[config.mk]
export PLATFORM = ihp-sg13g2
export DESIGN_NAME = fsm_dispatch_controller_flat
export DESIGN_NICKNAME = d
export VERILOG_FILES = /design/src/rtl/fsm_dispatch_controller_if.sv /design/src/rtl/fsm_dispatch_controller.sv /design/src/flat_wrapper.sv
export SDC_FILE = /design/constraint.sdc
export NUM_CORES = 1
export LEC_CHECK = 0
export BUFFER_PORTS_ARGS = -buffer_cell sg13g2_buf_2
export CORE_AREA = 20 20 121 124
export CTS_BUF_LIST = sg13g2_buf_4
export CTS_CLUSTER_DIAMETER = 200
export DETAILED_ROUTE_END_ITERATION = 8
export DIE_AREA = 0 0 141 144
export PLACE_DENSITY_LB_ADDON = 0.1
export SLEW_MARGIN = 25
export SYNTH_ARGS = -nofsm -noshare
export SYNTH_HDL_FRONTEND = slang
export SYNTH_SLANG_ARGS = --single-unit
[constraint.sdc]
create_clock -name clock -period 1.23 [get_ports clock]
set_input_delay 0.0615 -clock clock [delete_from_list [all_inputs] [get_ports clock]]
set_output_delay 0.0615 -clock clock [all_outputs]
set_load 0.05 [all_outputs]
[src/rtl/fsm_dispatch_controller_if.sv]
// Shared handshake and datapath bundle between the dispatch controller and its environment.
// master = the dispatch controller (bus owner); slave = instruction source, units and datapath.
interface fsm_dispatch_controller_if;
  // Instruction handshake
  logic        instr_valid;
  logic        instr_ready;
  logic [15:0] instr;
  logic [15:0] immediate;

  // Latched instruction fields broadcast to the units
  logic [3:0]  opcode;
  logic [5:0]  param1;
  logic [5:0]  param2;
  logic [15:0] immediate_q;

  // Unit control
  logic [1:0]  FSM_start;
  logic [1:0]  unit_done;
  logic [1:0]  unit_abort;

  // Per-unit control bundles and unit 1's bus drive
  logic [14:0] u0_ctrl;
  logic [14:0] u1_ctrl;
  logic [15:0] u1_bus_output;

  // Muxed shared datapath enables
  logic        bus_register_input_en;
  logic        bus_register_out_en;
  logic [5:0]  register_addr;
  logic        latched_bus1_en;
  logic        latched_bus2_en;
  logic        alu_bus_out_en;
  logic [3:0]  alu_control;
  logic [15:0] FSM_bus_output;

  // Status
  logic        instr_done;
  logic        err_timeout;
  logic        halted;
  logic [15:0] instr_count;
  logic [2:0]  state_dbg;

  modport master (
    input  instr_valid,
    input  instr,
    input  immediate,
    input  unit_done,
    input  u0_ctrl,
    input  u1_ctrl,
    input  u1_bus_output,
    output instr_ready,
    output opcode,
    output param1,
    output param2,
    output immediate_q,
    output FSM_start,
    output unit_abort,
    output bus_register_input_en,
    output bus_register_out_en,
    output register_addr,
    output latched_bus1_en,
    output latched_bus2_en,
    output alu_bus_out_en,
    output alu_control,
    output FSM_bus_output,
    output instr_done,
    output err_timeout,
    output halted,
    output instr_count,
    output state_dbg
  );

  modport slave (
    output instr_valid,
    output instr,
    output immediate,
    output unit_done,
    output u0_ctrl,
    output u1_ctrl,
    output u1_bus_output,
    input  instr_ready,
    input  opcode,
    input  param1,
    input  param2,
    input  immediate_q,
    input  FSM_start,
    input  unit_abort,
    input  bus_register_input_en,
    input  bus_register_out_en,
    input  register_addr,
    input  latched_bus1_en,
    input  latched_bus2_en,
    input  alu_bus_out_en,
    input  alu_control,
    input  FSM_bus_output,
    input  instr_done,
    input  err_timeout,
    input  halted,
    input  instr_count,
    input  state_dbg
  );
endinterface

[src/rtl/fsm_dispatch_controller.sv]
// Dispatch sequencer: accepts one instruction, starts unit 0 or 1, owns the shared datapath bus.
// Optional watchdog on the WAIT state is enabled by defining DISPATCH_TIMEOUT_EN.
//
// Handshake: an instruction transfers on the rising edge where instr_valid && instr_ready;
// instr_ready is high only in IDLE and instr/immediate are sampled at that edge.
module fsm_dispatch_controller #(
  parameter int unsigned TIMEOUT_CYCLES = 64
) (
  input logic                       clock,
  input logic                       reset,
  fsm_dispatch_controller_if.master bus
);

  typedef enum logic [2:0] {
    S_IDLE  = 3'd0,
    S_START = 3'd1,
    S_WAIT  = 3'd2,
    S_DONE  = 3'd3,
    S_HALT  = 3'd4
  } state_t;

  state_t      state;
  state_t      state_next;

  logic        unit_sel;
  logic [3:0]  opcode_q;
  logic [5:0]  param1_q;
  logic [5:0]  param2_q;
  logic [15:0] immediate_q;
  logic [15:0] count_q;

  logic [3:0]  dec_opcode;
  logic        accept;
  logic        on_bus;
  logic        sel_done;
  logic        timeout_hit;
  logic [14:0] sel_ctrl;
  logic [14:0] bus_ctrl;

  assign dec_opcode = bus.instr[15:12];
  assign accept     = bus.instr_valid && (state == S_IDLE);
  assign sel_done   = bus.unit_done[unit_sel];
  assign on_bus     = (state == S_START) || (state == S_WAIT);

  // ---------------------------------------------------------------------------
  // Watchdog
  // ---------------------------------------------------------------------------
`ifdef DISPATCH_TIMEOUT_EN
  localparam logic [7:0] WD_LAST = 8'(TIMEOUT_CYCLES - 1);

  logic [7:0] wd_count;
  logic [1:0] abort_q;
  logic       err_q;

  // A done in the same cycle as the limit wins, so the hit is qualified by !sel_done.
  assign timeout_hit = (state == S_WAIT) && !sel_done && (wd_count == WD_LAST);

  always_ff @(posedge clock or negedge reset) begin
    if (!reset) begin
      wd_count <= 8'd0;
      abort_q  <= 2'b00;
      err_q    <= 1'b0;
    end else begin
      if (state == S_START) begin
        wd_count <= 8'd0;
      end else if (state == S_WAIT) begin
        wd_count <= wd_count + 8'd1;
      end
      abort_q <= timeout_hit ? (unit_sel ? 2'b10 : 2'b01) : 2'b00;
      if (timeout_hit) begin
        err_q <= 1'b1;
      end
    end
  end

  assign bus.unit_abort  = abort_q;
  assign bus.err_timeout = err_q;
`else
  localparam int unsigned unused_timeout_cycles = TIMEOUT_CYCLES;

  assign timeout_hit     = 1'b0;
  assign bus.unit_abort  = 2'b00;
  assign bus.err_timeout = 1'b0;
`endif

  // ---------------------------------------------------------------------------
  // FSM state register
  // ---------------------------------------------------------------------------
  always_ff @(posedge clock or negedge reset) begin
    if (!reset) begin
      state <= S_IDLE;
    end else begin
      state <= state_next;
    end
  end

  // ---------------------------------------------------------------------------
  // FSM next state
  // ---------------------------------------------------------------------------
  always_comb begin
    state_next = state;
    unique case (state)
      S_IDLE: begin
        if (accept) begin
          if (dec_opcode == 4'h0) begin
            state_next = S_DONE;
          end else if (dec_opcode == 4'hF) begin
            state_next = S_HALT;
          end else begin
            state_next = S_START;
          end
        end
      end
      // Done during START is ignored; the unit cannot legitimately finish before it starts.
      S_START: state_next = S_WAIT;
      S_WAIT: begin
        if (sel_done || timeout_hit) begin
          state_next = S_DONE;
        end
      end
      S_DONE:  state_next = S_IDLE;
      S_HALT:  state_next = S_HALT;
      default: state_next = S_IDLE;
    endcase
  end

  // ---------------------------------------------------------------------------
  // Instruction latch and retire counter
  // ---------------------------------------------------------------------------
  always_ff @(posedge clock or negedge reset) begin
    if (!reset) begin
      unit_sel    <= 1'b0;
      opcode_q    <= 4'h0;
      param1_q    <= 6'h00;
      param2_q    <= 6'h00;
      immediate_q <= 16'h0000;
      count_q     <= 16'h0000;
    end else begin
      if (accept) begin
        unit_sel    <= dec_opcode[3];
        opcode_q    <= dec_opcode;
        param1_q    <= bus.instr[11:6];
        param2_q    <= bus.instr[5:0];
        immediate_q <= bus.immediate;
      end
      if (state == S_DONE) begin
        count_q <= count_q + 16'd1;
      end
    end
  end

  // ---------------------------------------------------------------------------
  // Bus mux: only the selected unit, and only in START/WAIT (break-before-make)
  // ---------------------------------------------------------------------------
  always_comb begin
    sel_ctrl = unit_sel ? bus.u1_ctrl : bus.u0_ctrl;
    bus_ctrl = on_bus ? sel_ctrl : 15'h0000;
  end

  assign bus.bus_register_input_en = bus_ctrl[14];
  assign bus.bus_register_out_en   = bus_ctrl[13];
  assign bus.register_addr         = bus_ctrl[12:7];
  assign bus.latched_bus1_en       = bus_ctrl[6];
  assign bus.latched_bus2_en       = bus_ctrl[5];
  assign bus.alu_bus_out_en        = bus_ctrl[4];
  assign bus.alu_control           = bus_ctrl[3:0];
  assign bus.FSM_bus_output        = (on_bus && unit_sel) ? bus.u1_bus_output : 16'h0000;

  // ---------------------------------------------------------------------------
  // Status and handshake outputs
  // ---------------------------------------------------------------------------
  assign bus.FSM_start   = (state == S_START) ? (unit_sel ? 2'b10 : 2'b01) : 2'b00;
  assign bus.instr_ready = (state == S_IDLE);
  assign bus.instr_done  = (state == S_DONE);
  assign bus.halted      = (state == S_HALT);
  assign bus.instr_count = count_q;
  assign bus.opcode      = opcode_q;
  assign bus.param1      = param1_q;
  assign bus.param2      = param2_q;
  assign bus.immediate_q = immediate_q;
  assign bus.state_dbg   = state;

endmodule

[src/flat_wrapper.sv]
// flat-port wrapper written by rule: the top's interface ports become plain ports
module fsm_dispatch_controller_flat 
#(
  parameter int unsigned TIMEOUT_CYCLES = 64
)
  (clock, reset, bus_instr_valid, bus_instr, bus_immediate, bus_unit_done, bus_u0_ctrl, bus_u1_ctrl, bus_u1_bus_output, bus_instr_ready, bus_opcode, bus_param1, bus_param2, bus_immediate_q, bus_FSM_start, bus_unit_abort, bus_bus_register_input_en, bus_bus_register_out_en, bus_register_addr, bus_latched_bus1_en, bus_latched_bus2_en, bus_alu_bus_out_en, bus_alu_control, bus_FSM_bus_output, bus_instr_done, bus_err_timeout, bus_halted, bus_instr_count, bus_state_dbg);
  fsm_dispatch_controller_if bus_i ();
  input logic clock;
  input logic reset;
  input wire logic [$bits(bus_i.instr_valid)-1:0] bus_instr_valid;
  input wire logic [$bits(bus_i.instr)-1:0] bus_instr;
  input wire logic [$bits(bus_i.immediate)-1:0] bus_immediate;
  input wire logic [$bits(bus_i.unit_done)-1:0] bus_unit_done;
  input wire logic [$bits(bus_i.u0_ctrl)-1:0] bus_u0_ctrl;
  input wire logic [$bits(bus_i.u1_ctrl)-1:0] bus_u1_ctrl;
  input wire logic [$bits(bus_i.u1_bus_output)-1:0] bus_u1_bus_output;
  output wire logic [$bits(bus_i.instr_ready)-1:0] bus_instr_ready;
  output wire logic [$bits(bus_i.opcode)-1:0] bus_opcode;
  output wire logic [$bits(bus_i.param1)-1:0] bus_param1;
  output wire logic [$bits(bus_i.param2)-1:0] bus_param2;
  output wire logic [$bits(bus_i.immediate_q)-1:0] bus_immediate_q;
  output wire logic [$bits(bus_i.FSM_start)-1:0] bus_FSM_start;
  output wire logic [$bits(bus_i.unit_abort)-1:0] bus_unit_abort;
  output wire logic [$bits(bus_i.bus_register_input_en)-1:0] bus_bus_register_input_en;
  output wire logic [$bits(bus_i.bus_register_out_en)-1:0] bus_bus_register_out_en;
  output wire logic [$bits(bus_i.register_addr)-1:0] bus_register_addr;
  output wire logic [$bits(bus_i.latched_bus1_en)-1:0] bus_latched_bus1_en;
  output wire logic [$bits(bus_i.latched_bus2_en)-1:0] bus_latched_bus2_en;
  output wire logic [$bits(bus_i.alu_bus_out_en)-1:0] bus_alu_bus_out_en;
  output wire logic [$bits(bus_i.alu_control)-1:0] bus_alu_control;
  output wire logic [$bits(bus_i.FSM_bus_output)-1:0] bus_FSM_bus_output;
  output wire logic [$bits(bus_i.instr_done)-1:0] bus_instr_done;
  output wire logic [$bits(bus_i.err_timeout)-1:0] bus_err_timeout;
  output wire logic [$bits(bus_i.halted)-1:0] bus_halted;
  output wire logic [$bits(bus_i.instr_count)-1:0] bus_instr_count;
  output wire logic [$bits(bus_i.state_dbg)-1:0] bus_state_dbg;
  assign bus_i.instr_valid = bus_instr_valid;
  assign bus_i.instr = bus_instr;
  assign bus_i.immediate = bus_immediate;
  assign bus_i.unit_done = bus_unit_done;
  assign bus_i.u0_ctrl = bus_u0_ctrl;
  assign bus_i.u1_ctrl = bus_u1_ctrl;
  assign bus_i.u1_bus_output = bus_u1_bus_output;
  assign bus_instr_ready = bus_i.instr_ready;
  assign bus_opcode = bus_i.opcode;
  assign bus_param1 = bus_i.param1;
  assign bus_param2 = bus_i.param2;
  assign bus_immediate_q = bus_i.immediate_q;
  assign bus_FSM_start = bus_i.FSM_start;
  assign bus_unit_abort = bus_i.unit_abort;
  assign bus_bus_register_input_en = bus_i.bus_register_input_en;
  assign bus_bus_register_out_en = bus_i.bus_register_out_en;
  assign bus_register_addr = bus_i.register_addr;
  assign bus_latched_bus1_en = bus_i.latched_bus1_en;
  assign bus_latched_bus2_en = bus_i.latched_bus2_en;
  assign bus_alu_bus_out_en = bus_i.alu_bus_out_en;
  assign bus_alu_control = bus_i.alu_control;
  assign bus_FSM_bus_output = bus_i.FSM_bus_output;
  assign bus_instr_done = bus_i.instr_done;
  assign bus_err_timeout = bus_i.err_timeout;
  assign bus_halted = bus_i.halted;
  assign bus_instr_count = bus_i.instr_count;
  assign bus_state_dbg = bus_i.state_dbg;
  fsm_dispatch_controller #(.TIMEOUT_CYCLES(TIMEOUT_CYCLES)) u_core (.clock(clock), .reset(reset), .bus(bus_i));
endmodule
==> flow_metrics.tcl, run 1 <==
set metrics [dict create \
    status "completed" \
    drv_slew 0 \
    overflow 0 \
    post_dp_cell_area_um2 6067 \
    cts_buffers 9 \
    finalSetupViolCount 0 \
    yosys-top-cells-area "dfrbpq_1 56%, mux2_1 13%, and2_1 6.9%" \
    rows 26 \
    cp.arrival_ns 1.10 \
    antenna_cells 0 \
    skew_ns 0.004002 \
    startpoint_type "flop" \
    route.detailed.drc 0 \
    chipHeight_um 144 \
    worst-setup-path-type "reg -> out" \
    p_per_area_nw_per_um2 1315 \
    required_ns 1.17 \
    synth_top_area_share_pct 56.14 \
    layout_setup_ws_ns 0.07063 \
    vias 2231 \
    yosysWarningCount 1 \
    grt_pass1_wl_um 17090 \
    die_w_um 141 \
    synth_area_leader_cell "dfrbpq_1" \
    port_buffers 169 \
    postRouteAntennaNets 0 \
    synth.avg_cell_area_um2 20.14 \
    cts_tree "built" \
    ios 173 \
    area_growth_pct 46.19 \
    slew_headroom_pct 90.33 \
    ys_seq_area_share_pct 56.14 \
    period_needed_ns 1.159 \
    ys_types 26 \
    num_tap_cells 0 \
    grtUsageTotal_pct 7.904 \
    design_area_um2 6506 \
    critPathMaxFanout 6 \
    leakagePower_uw 0.2570 \
    hpwl_um 10150 \
    pre_cts_slack_ns 0.1148 \
    via_per_inst 5.141 \
    first_pass_iters 4 \
    ir_drop_mv 14.56 \
    antenna_found_initial 0 \
    postSynthCellCount 221 \
    finalWeightedCongestion 0.5913 \
    wl_per_cell_um 27.87 \
    end_kind "output port" \
    finalCritPeriodShare_pct 94.26 \
    root_buffer "buf_4" \
    drt-total-wl_um 12090 \
    htreeDepth 3 \
    fmax_mhz 862.5 \
    fanout_violations 0 \
    min_path_type "in -> reg" \
    grt_pass1_vias 2277 \
    nets 514 \
    clkLatencyLatePin_ns 0.23 \
    hold_viol 0 \
    grt_max_degree 9 \
    clockBufferDepth 2 \
    cts_num_sinks 51 \
    rsz0062_at_grt "no" \
    maxCapViolCount 0 \
    first_iter_violations 92 \
    core_area_um2 9907 \
    totalPowerFinal_uw 8558 \
    clk_pin_slew_ns 0.05 \
    layout-drive-gt1-share_pct 45.62 \
    start_util_pct 44.93 \
    fillCellCount 518 \
    die-area_um2 20300 \
    syn-cell-area_um2 4451 \
    max_slew.worst_pin.slew_ns 0.2424 \
    ys_ff_latch 51 \
]
routing by layer:
metal	GRT usage (%)	vias to the layer above	routed length, um
Metal4	0	0	143
Metal2	22.61	1007	7617
Metal1	-	1204	-
Metal3	10.38	20	4333
Metal5	0	-	0
per-stage QoR:
step	util [%]	TNS (ns)	std cells	hold WS [ns]
6_report	65.68	0	434	0.01631
5_1_grt	65.68	0	434	-0.003770
4_1_cts	63.72	0	423	0.005318
3_5_place_dp	61.25	0	406	0.2546
3_3_place_gp	61.25	0	406	0.2530
2_1_floorplan	-	-0.9154	223	0.1585
state kept, by name, summed over array words and instances, names as in the netlist:
name                    count
u_core.bus.state_dbg        3
u_core.bus.opcode           4
u_core.bus.immediate_q     16
u_core.bus.instr_count     16
u_core.bus.param1           6
u_core.bus.param2           6
layout make-up:
type                    instances  area [um2]  share of cell area (%)
repair buffers                210        2014                   30.95
clock inverters                 5       27.22                  0.4183
inverters                       5       29.03                  0.4462
tie cells                       3       21.77                  0.3346
flip-flops and latches         51        2504                   38.48
clock buffers                   9       130.6                   2.008
multi-input cells             151        1780                   27.36
critical path: stages (launching register included):
cell and delay, ns:
dfrbpq_2 0.22, xor2_1 0.12, nand2_2 0.07, nor2_2 0.10, buf_2 0.12, and2_1 0.10
buf_4 0.13
logic make-up (layout without fill, tap and decap cells):
| family | after synthesis | count (layout) | synth area share [%] |
|---|---|---|---|
| AO/OA/AOI/OAI | 18 | 18 | 3.749 |
| XOR/XNOR | 17 | 17 | 5.544 |
| buffers and inverters | 18 | 229 | 3.791 |
| flip-flops | 51 | 51 | 56.14 |
| multiplexers | 33 | 33 | 13.45 |
| other | 1 | 3 | 0.1631 |
| AND/OR/NAND/NOR | 83 | 83 | 17.16 |
cells in the final DEF (no fill, tap or decap), types with 3 or more instances in the layout:
cell           instances
buf_2                161
dfrbpq_1              48
and2_1                34
mux2_1                33
buf_1                 25
buf_4                 24
nor2_1                19
a21oi_1               15
xnor2_1               12
inv_1                  9
dlygate4sd3_1          8
nand4_1                7
nand2_1                6
xor2_1                 5
nand3_1                4
nor3_1                 3
tielo                  3
dfrbpq_2               3
synth_stat cells, drive strengths merged:
| master | n |
|---|---|
| nor4 | 2 |
| and2 | 34 |
| a21oi | 15 |
| o21ai | 1 |
| inv | 5 |
| mux2 | 33 |
| nand3 | 4 |
| a22oi | 2 |
| nor3 | 5 |
| nand2 | 8 |
| buf | 13 |
| xnor2 | 12 |
| tielo | 1 |
| and4 | 1 |
| nand2b | 1 |
| nand4 | 7 |
| nor2 | 21 |
| dfrbpq | 51 |
| xor2 | 5 |
worst paths after layout:
| path | cells past startpoint | end | slack, ns | startpoint |
|---|---|---|---|---|
| max in group asynchronous | 3 | u_core.bus.immediate_q[9] | 0.77 | reset |
| setup reg to reg | 5 | u_core.bus.immediate_q[0] | 0.11 | u_core.bus.state_dbg[0] |
| hold reg to reg | 1 | u_core.bus.instr_count[15] | 0.28 | u_core.bus.instr_count[15] |
| hold / removal | 2 | u_core.bus.immediate_q[10] | 0.02 | bus_immediate[10] |
| min in group asynchronous | 1 | u_core.bus.opcode[2] | 0.06 | reset |
| setup / recovery | 6 | bus_FSM_bus_output[2] | 0.07 | u_core.bus.state_dbg[1] |
power by group:
part | total, uW | internal, uW | switching [uW]
registers | 3370 | 3110 | 261
logic | 4560 | 1580 | 2980
clock network | 626 | 282 | 344
repair_timing:
action	CTS	global route
hold buffers	0	8
setup buffers	3	3
pin swaps	2	1
gates resized for setup	12	9
endpoints found under the hold margin	0	8
setup endpoints to repair	20	32
No activity file was read; power rests on OpenSTA's default activity.
==> run 2: changes to the inputs <==
Settings changed: ABC_AREA set to 1, CORE_AREA 20 20 121 124 to 20 20 133 136, DIE_AREA 0 0 141 144 to 0 0 153 156.
==> flow_metrics.tcl, run 2 <==
set metrics [dict create \
    status "completed" \
    route.detailed.drc 0 \
    slew_headroom_pct 90.37 \
    finalSetupViolCount 0 \
    num_tap_cells 0 \
    worst-r2r-setup-slack_ns 0.01 \
    min_to "u_core.bus.immediate_q[12]" \
    start_util_pct 35.38 \
    grt_pass1_wl_um 17900 \
    chipHeight_um 156 \
    cts_num_sinks 51 \
    fmax_mhz 821.7 \
    r2r_start "u_core.bus.instr_count[3]" \
    cpPeakStageDelay_ns 0.20 \
    period_needed_ns 1.217 \
    hold_viol 0 \
    rsz0062_at_grt "yes" \
    syn-cell-area_um2 4375 \
    synth.avg_cell_area_um2 18.08 \
    end_kind "flop" \
    postSynthCellCount 242 \
    finalCritPeriodShare_pct 98.94 \
    drt-total-wl_um 12700 \
    holdWs_ns 0.01927 \
    clockBufferDepth 2 \
    wl_per_cell_um 27.72 \
    synth_area_leader_cell "dfrbpq_1" \
    postRouteAntennaNets 0 \
    design_area_um2 6944 \
    startpoint_type "flop" \
    maxCapViolCount 0 \
    critPathMaxFanout 4 \
    synth_top_area_share_pct 57.11 \
    area_growth_pct 58.73 \
    via_per_inst 5.107 \
    ys_ff_latch 51 \
    htreeDepth 3 \
    synth.most_common_cell "dfrbpq_1" \
    cpMaxStageDelayCell "dfrbpq_2" \
    cts_tree "built" \
    rows 29 \
    fanout_violations 0 \
    finalWeightedCongestion 0.6248 \
    r2r_cells 8 \
    drv_slew 0 \
    port_buffers 169 \
    clk_pin_slew_ns 0.05 \
    totalPowerFinal_uw 8677 \
    core_area_um2 12370 \
    overflow 0 \
    timing.rr.end "u_core.bus.instr_count[15]" \
    p_per_area_nw_per_um2 1250 \
    skew_ns 0.006512 \
    leakagePower_uw 0.3974 \
    place_inst 433 \
    first_iter_violations 94 \
    max_slew.worst_pin.slew_ns 0.2416 \
    grt_max_degree 9 \
    die_w_um 153 \
    final_cells 458 \
    final_cell_mix "147 x buf_2, 44 x dfrbpq_1, 41 x nand2_1, 29 x buf_8, 29 x buf_1" \
    die-area_um2 23870 \
    yosysWarningCount 1 \
    antenna_cells 0 \
    layout-drive-gt1-share_pct 51.97 \
    holdCritStartpoint "bus_immediate[12]" \
    whs_path_depth 2 \
    post_dp_cell_area_um2 6098 \
    clkLatencyLatePin_ns 0.23 \
    ys_top_cells_by_count "51 x dfrbpq_1, 44 x nand2_1, 28 x mux2_1, 21 x nor2b_1, 20 x a21oi_1" \
    ios 173 \
    nets 536 \
    utilization_pct 56.16 \
    first_pass_iters 5 \
    vias 2339 \
    grtUsageTotal_pct 6.861 \
    ir_drop_mv 37.20 \
    ys_seq_area_share_pct 57.11 \
    worst-setup-path-type "reg -> reg" \
    layout_commonest_cell "buf_2" \
    path_cells "nand2_2 > nor2_2 > nand3_1 > nor3_2 > nand4_1 > nor3_2 > nand3_1 > xnor2_1" \
    min_path_type "in -> reg" \
    ys_types 21 \
    yosys-top-cells-area "dfrbpq_1 57%, mux2_1 12%, nand2_1 7.3%" \
    grt_pass1_vias 2494 \
    cp.arrival_ns 1.33 \
    required_ns 1.34 \
    cts_buffers 9 \
    antenna_found_initial 0 \
    root_buffer "buf_4" \
    synth_flop_cell "dfrbpq_1" \
    hpwl_um 9890 \
]
-- run 2: cell types whose count changed in the layout (fill, tap and decap cells not counted), sizes merged, moves of 7 or more --
| cell | delta |
|---|---|
| nand2 | +38 |
| o21ai | +8 |
| and2 | -33 |
| dlygate4sd3 | -7 |
| nor2b | +21 |
| nor2 | -10 |
| buf | +8 |
| inv | +16 |
| xnor2 | -7 |
-- run 2: repair_timing --
action,in CTS,in global routing
setup endpoints to repair,31,36
gates resized for setup,54,49
pin swaps,1,2
hold buffers,0,1
endpoints found under the hold margin,0,1
setup buffers,1,9
-- run 2: where the power goes --
group	internal, uW	switching [uW]	total (uW)
sequential	3130	215	3340
clock	287	354	641
combinational	1790	2910	4700
-- run 2: area by class of cell --
cell class / count / area, um2
Timing Repair Buffer: 211 / 2317
Clock inverter: 7 / 38.10
Fill cell: 682 / 5421
Sequential cell: 51 / 2511
Multi-Input combinational cell: 158 / 1809
Tie cell: 3 / 21.77
Clock buffer: 9 / 130.6
Inverter: 19 / 116.1
-- run 2: logic make-up (layout without fill, tap and decap cells) --
group | count (synthesis) | in the layout | synth area share [%]
and+or+nand+nor | 92 | 92 | 17.46
other | 1 | 3 | 0.1659
buffers and inverters | 32 | 246 | 4.645
xor gates and xnor gates | 9 | 9 | 2.986
AOI/OAI and AO/OA | 29 | 29 | 6.014
muxes | 28 | 28 | 11.61
DFF | 51 | 51 | 57.11
-- run 2: how the worst max path moves through the flow --
| stage | from | endpoint | depth (start not counted) |
|---|---|---|---|
| 6_report | u_core.bus.instr_count[3] | u_core.bus.instr_count[15] | 8 |
| 5_1_grt | u_core.bus.instr_count[3] | u_core.bus.instr_count[15] | 8 |
| 4_1_cts | u_core.bus.state_dbg[2] | bus_FSM_bus_output[15] | 8 |
| 3_5_place_dp | u_core.bus.instr_count[0] | u_core.bus.instr_count[15] | 8 |
| 3_3_place_gp | u_core.bus.instr_count[0] | u_core.bus.instr_count[15] | 8 |
| 2_1_floorplan | u_core.bus.instr_count[0] | u_core.bus.instr_count[15] | 8 |
-- run 2: critical path: cells and delay by family (launching register included) --
family        cells  cell delay [ns]
xor+xnor          1             0.11
flops             1             0.20
simple gates      7             0.78
-- run 2: per-stage QoR --
| stage | setup slack (ns) | TNS, ns |
|---|---|---|
| 3_3_place_gp | 0.02036 | 0 |
| 5_1_grt | -0.1357 | -0.4349 |
| 4_1_cts | -0.01704 | -0.06410 |
| 2_1_floorplan | -0.1728 | -0.5180 |
| 3_5_place_dp | 0.01011 | 0 |
| 6_report | 0.01298 | 0 |
-- run 2: metal layers --
layer	vias up	track usage, %	wire length [um]
Metal5	-	0	0
Metal4	0	0	127
Metal3	26	11.51	5960
Metal2	1063	16.57	6607
Metal1	1250	-	-
==> run 3: changes to the inputs <==
==> constraint.sdc (replaced) <==
create_clock -name clock -period 1.23 [get_ports clock]
set_input_delay 0.0615 -clock clock [delete_from_list [all_inputs] [get_ports clock]]
set_output_delay 0.0615 -clock clock [all_outputs]
set_load 0.01 [all_outputs]
==> flow_metrics.tcl, run 3 (synthesis gave the netlist of run 2 again) <==
set metrics [dict create \
    status "finished with violations" \
    failed_checks "negative setup slack" \
    post_dp_cell_area_um2 6111 \
    min_path_type "in -> reg" \
    cts_buffers 9 \
    multi_input_area_um2 1686 \
    postRouteAntennaNets 0 \
    die_w_um 153 \
    grt_use_metal2_pct 14.95 \
    maxCapViolCount 0 \
    fanout_violations 0 \
    finalWeightedCongestion 0.6241 \
    rows 29 \
    grt_pass1_vias 2384 \
    layout_setup_ws_ns -0.02539 \
    p_clk_share_pct 9.9 \
    design_area_um2 6713 \
    htreeDepth 3 \
    overflow 0 \
    slew_headroom_pct 89.66 \
    grt_max_degree 9 \
    pwr-share-seq_pct 50.8 \
    end_kind "flop" \
    top_usage_layer "Metal2" \
    first_pass_iters 4 \
    drt-total-wl_um 12080 \
    use_metal4_pct 0 \
    layout-drive-gt1-share_pct 43.49 \
    critPathMaxFanout 4 \
    antenna_found_initial 0 \
    route.detailed.drc 0 \
    layout_commonest_cell "buf_2" \
    die-area_um2 23870 \
    fmax_mhz 796.6 \
    r2r_start "u_core.bus.instr_count[3]" \
    p_per_area_nw_per_um2 981.8 \
    root_buffer "buf_4" \
    hold_viol 0 \
    num_tap_cells 0 \
    core_area_um2 12370 \
    intPower_uw 4758 \
    nets 554 \
    leakagePower_uw 0.3975 \
    area_growth_pct 53.46 \
    first_iter_violations 75 \
    antenna_cells 0 \
    rsz0062_at_grt "yes" \
    worst-setup-path-type "reg -> reg" \
    clk_pin_slew_ns 0.05 \
    required_ns 1.34 \
    hpwl_um 9946 \
    via_per_inst 4.887 \
    grt_use_metal3_pct 11.83 \
    grtUsageTotal_pct 6.606 \
    ios 173 \
    clockBufferDepth 2 \
    grt_pass1_wl_um 16980 \
    max_slew.worst_pin.slew_ns 0.2592 \
    switching_share_pct 27.80 \
    fillCellCount 707 \
    port_buffers 169 \
    vias 2326 \
    startpoint_type "flop" \
    cp.arrival_ns 1.37 \
    holdWs_ns 0.01879 \
    clkLatencyLatePin_ns 0.23 \
    cts_tree "built" \
    start_util_pct 35.38 \
    pre_cts_slack_ns 0.001214 \
    ir_drop_mv 11.89 \
    finalCritPeriodShare_pct 102.1 \
    final_cell_mix "172 x buf_2, 44 x dfrbpq_1, 42 x nand2_1, 33 x buf_1, 28 x mux2_1" \
    regArea_um2 2511 \
    finalSetupViolCount 1 \
    p_sw_uw 1832 \
    holdCritStartpoint "bus_instr[12]" \
    wl_per_cell_um 25.38 \
    p_comb_share_pct 39.3 \
    cts_num_sinks 51 \
    skew_ns 0.004844 \
    drv_slew 0 \
    crit_start "u_core.bus.instr_count[3]" \
    period_needed_ns 1.255 \
    chipHeight_um 156 \
]
==> run 3: repair_timing <==
action                     4_1_cts  5_1_grt
resized for setup                4       12
pin swaps                        1        4
hold buffers                     5       12
setup buffers                    1       13
setup endpoints to repair       20       33
hold endpoints to repair         5       12
==> run 3: final cells by class <==
class / count / area share [%]
flip-flops and latches: 51 / 37.41
repair buffers: 229 / 33.00
multi-input cells: 158 / 25.11
clock buffers: 9 / 1.946
inverters: 19 / 1.649
clock inverters: 7 / 0.5676
tie cells: 3 / 0.3243
==> run 3: worst paths after layout <==
kind	end	cells past startpoint	slack (ns)
max	u_core.bus.instr_count[12]	9	-0.03
min	u_core.bus.opcode[0]	3	0.02
max reg2reg	u_core.bus.instr_count[12]	9	-0.03
min reg2reg	u_core.bus.instr_count[15]	1	0.28
max in group asynchronous	u_core.bus.immediate_q[2]	3	0.79
min in group asynchronous	u_core.bus.instr_count[15]	1	0.05
==> run 3: power groups by stage <==
stage	sequential [uW]	clock [uW]	combinational, uW
after global placement	3370	0	2450
after global routing	3400	736	2840
final	3350	651	2590
after detailed placement	3390	0	2440
after CTS	3360	677	2480
after floorplan	3490	0	1050
==> run 3: critical path, stage by stage, from the launching register on <==
cell and delay, ns:
dfrbpq_2 0.20, nand2_2 0.05, nor2_2 0.06, nand3_1 0.12, nor3_2 0.10, nand4_1 0.16, nor3_2 0.17, buf_1 0.11
buf_2 0.08, xor2_1 0.09
==> run 3: metal layers <==
metal   routed length (um)  vias to the layer above
Metal4                  20                        0
Metal1                   -                     1286
Metal2                5979                     1033
Metal5                   0                        -
Metal3                6083                        7
==> run 3: through the flow <==
stage          utilization (%)  cells   TNS (ns)  total power [uW]
2_1_floorplan                -    244    -0.1430              4537
3_3_place_gp             49.42    430          0              5815
3_5_place_dp             49.42    430          0              5824
4_1_cts                  51.56    452  -0.009095              6515
5_1_grt                  54.29    476    -0.4449              6979
6_report                 54.29    476   -0.02539              6591
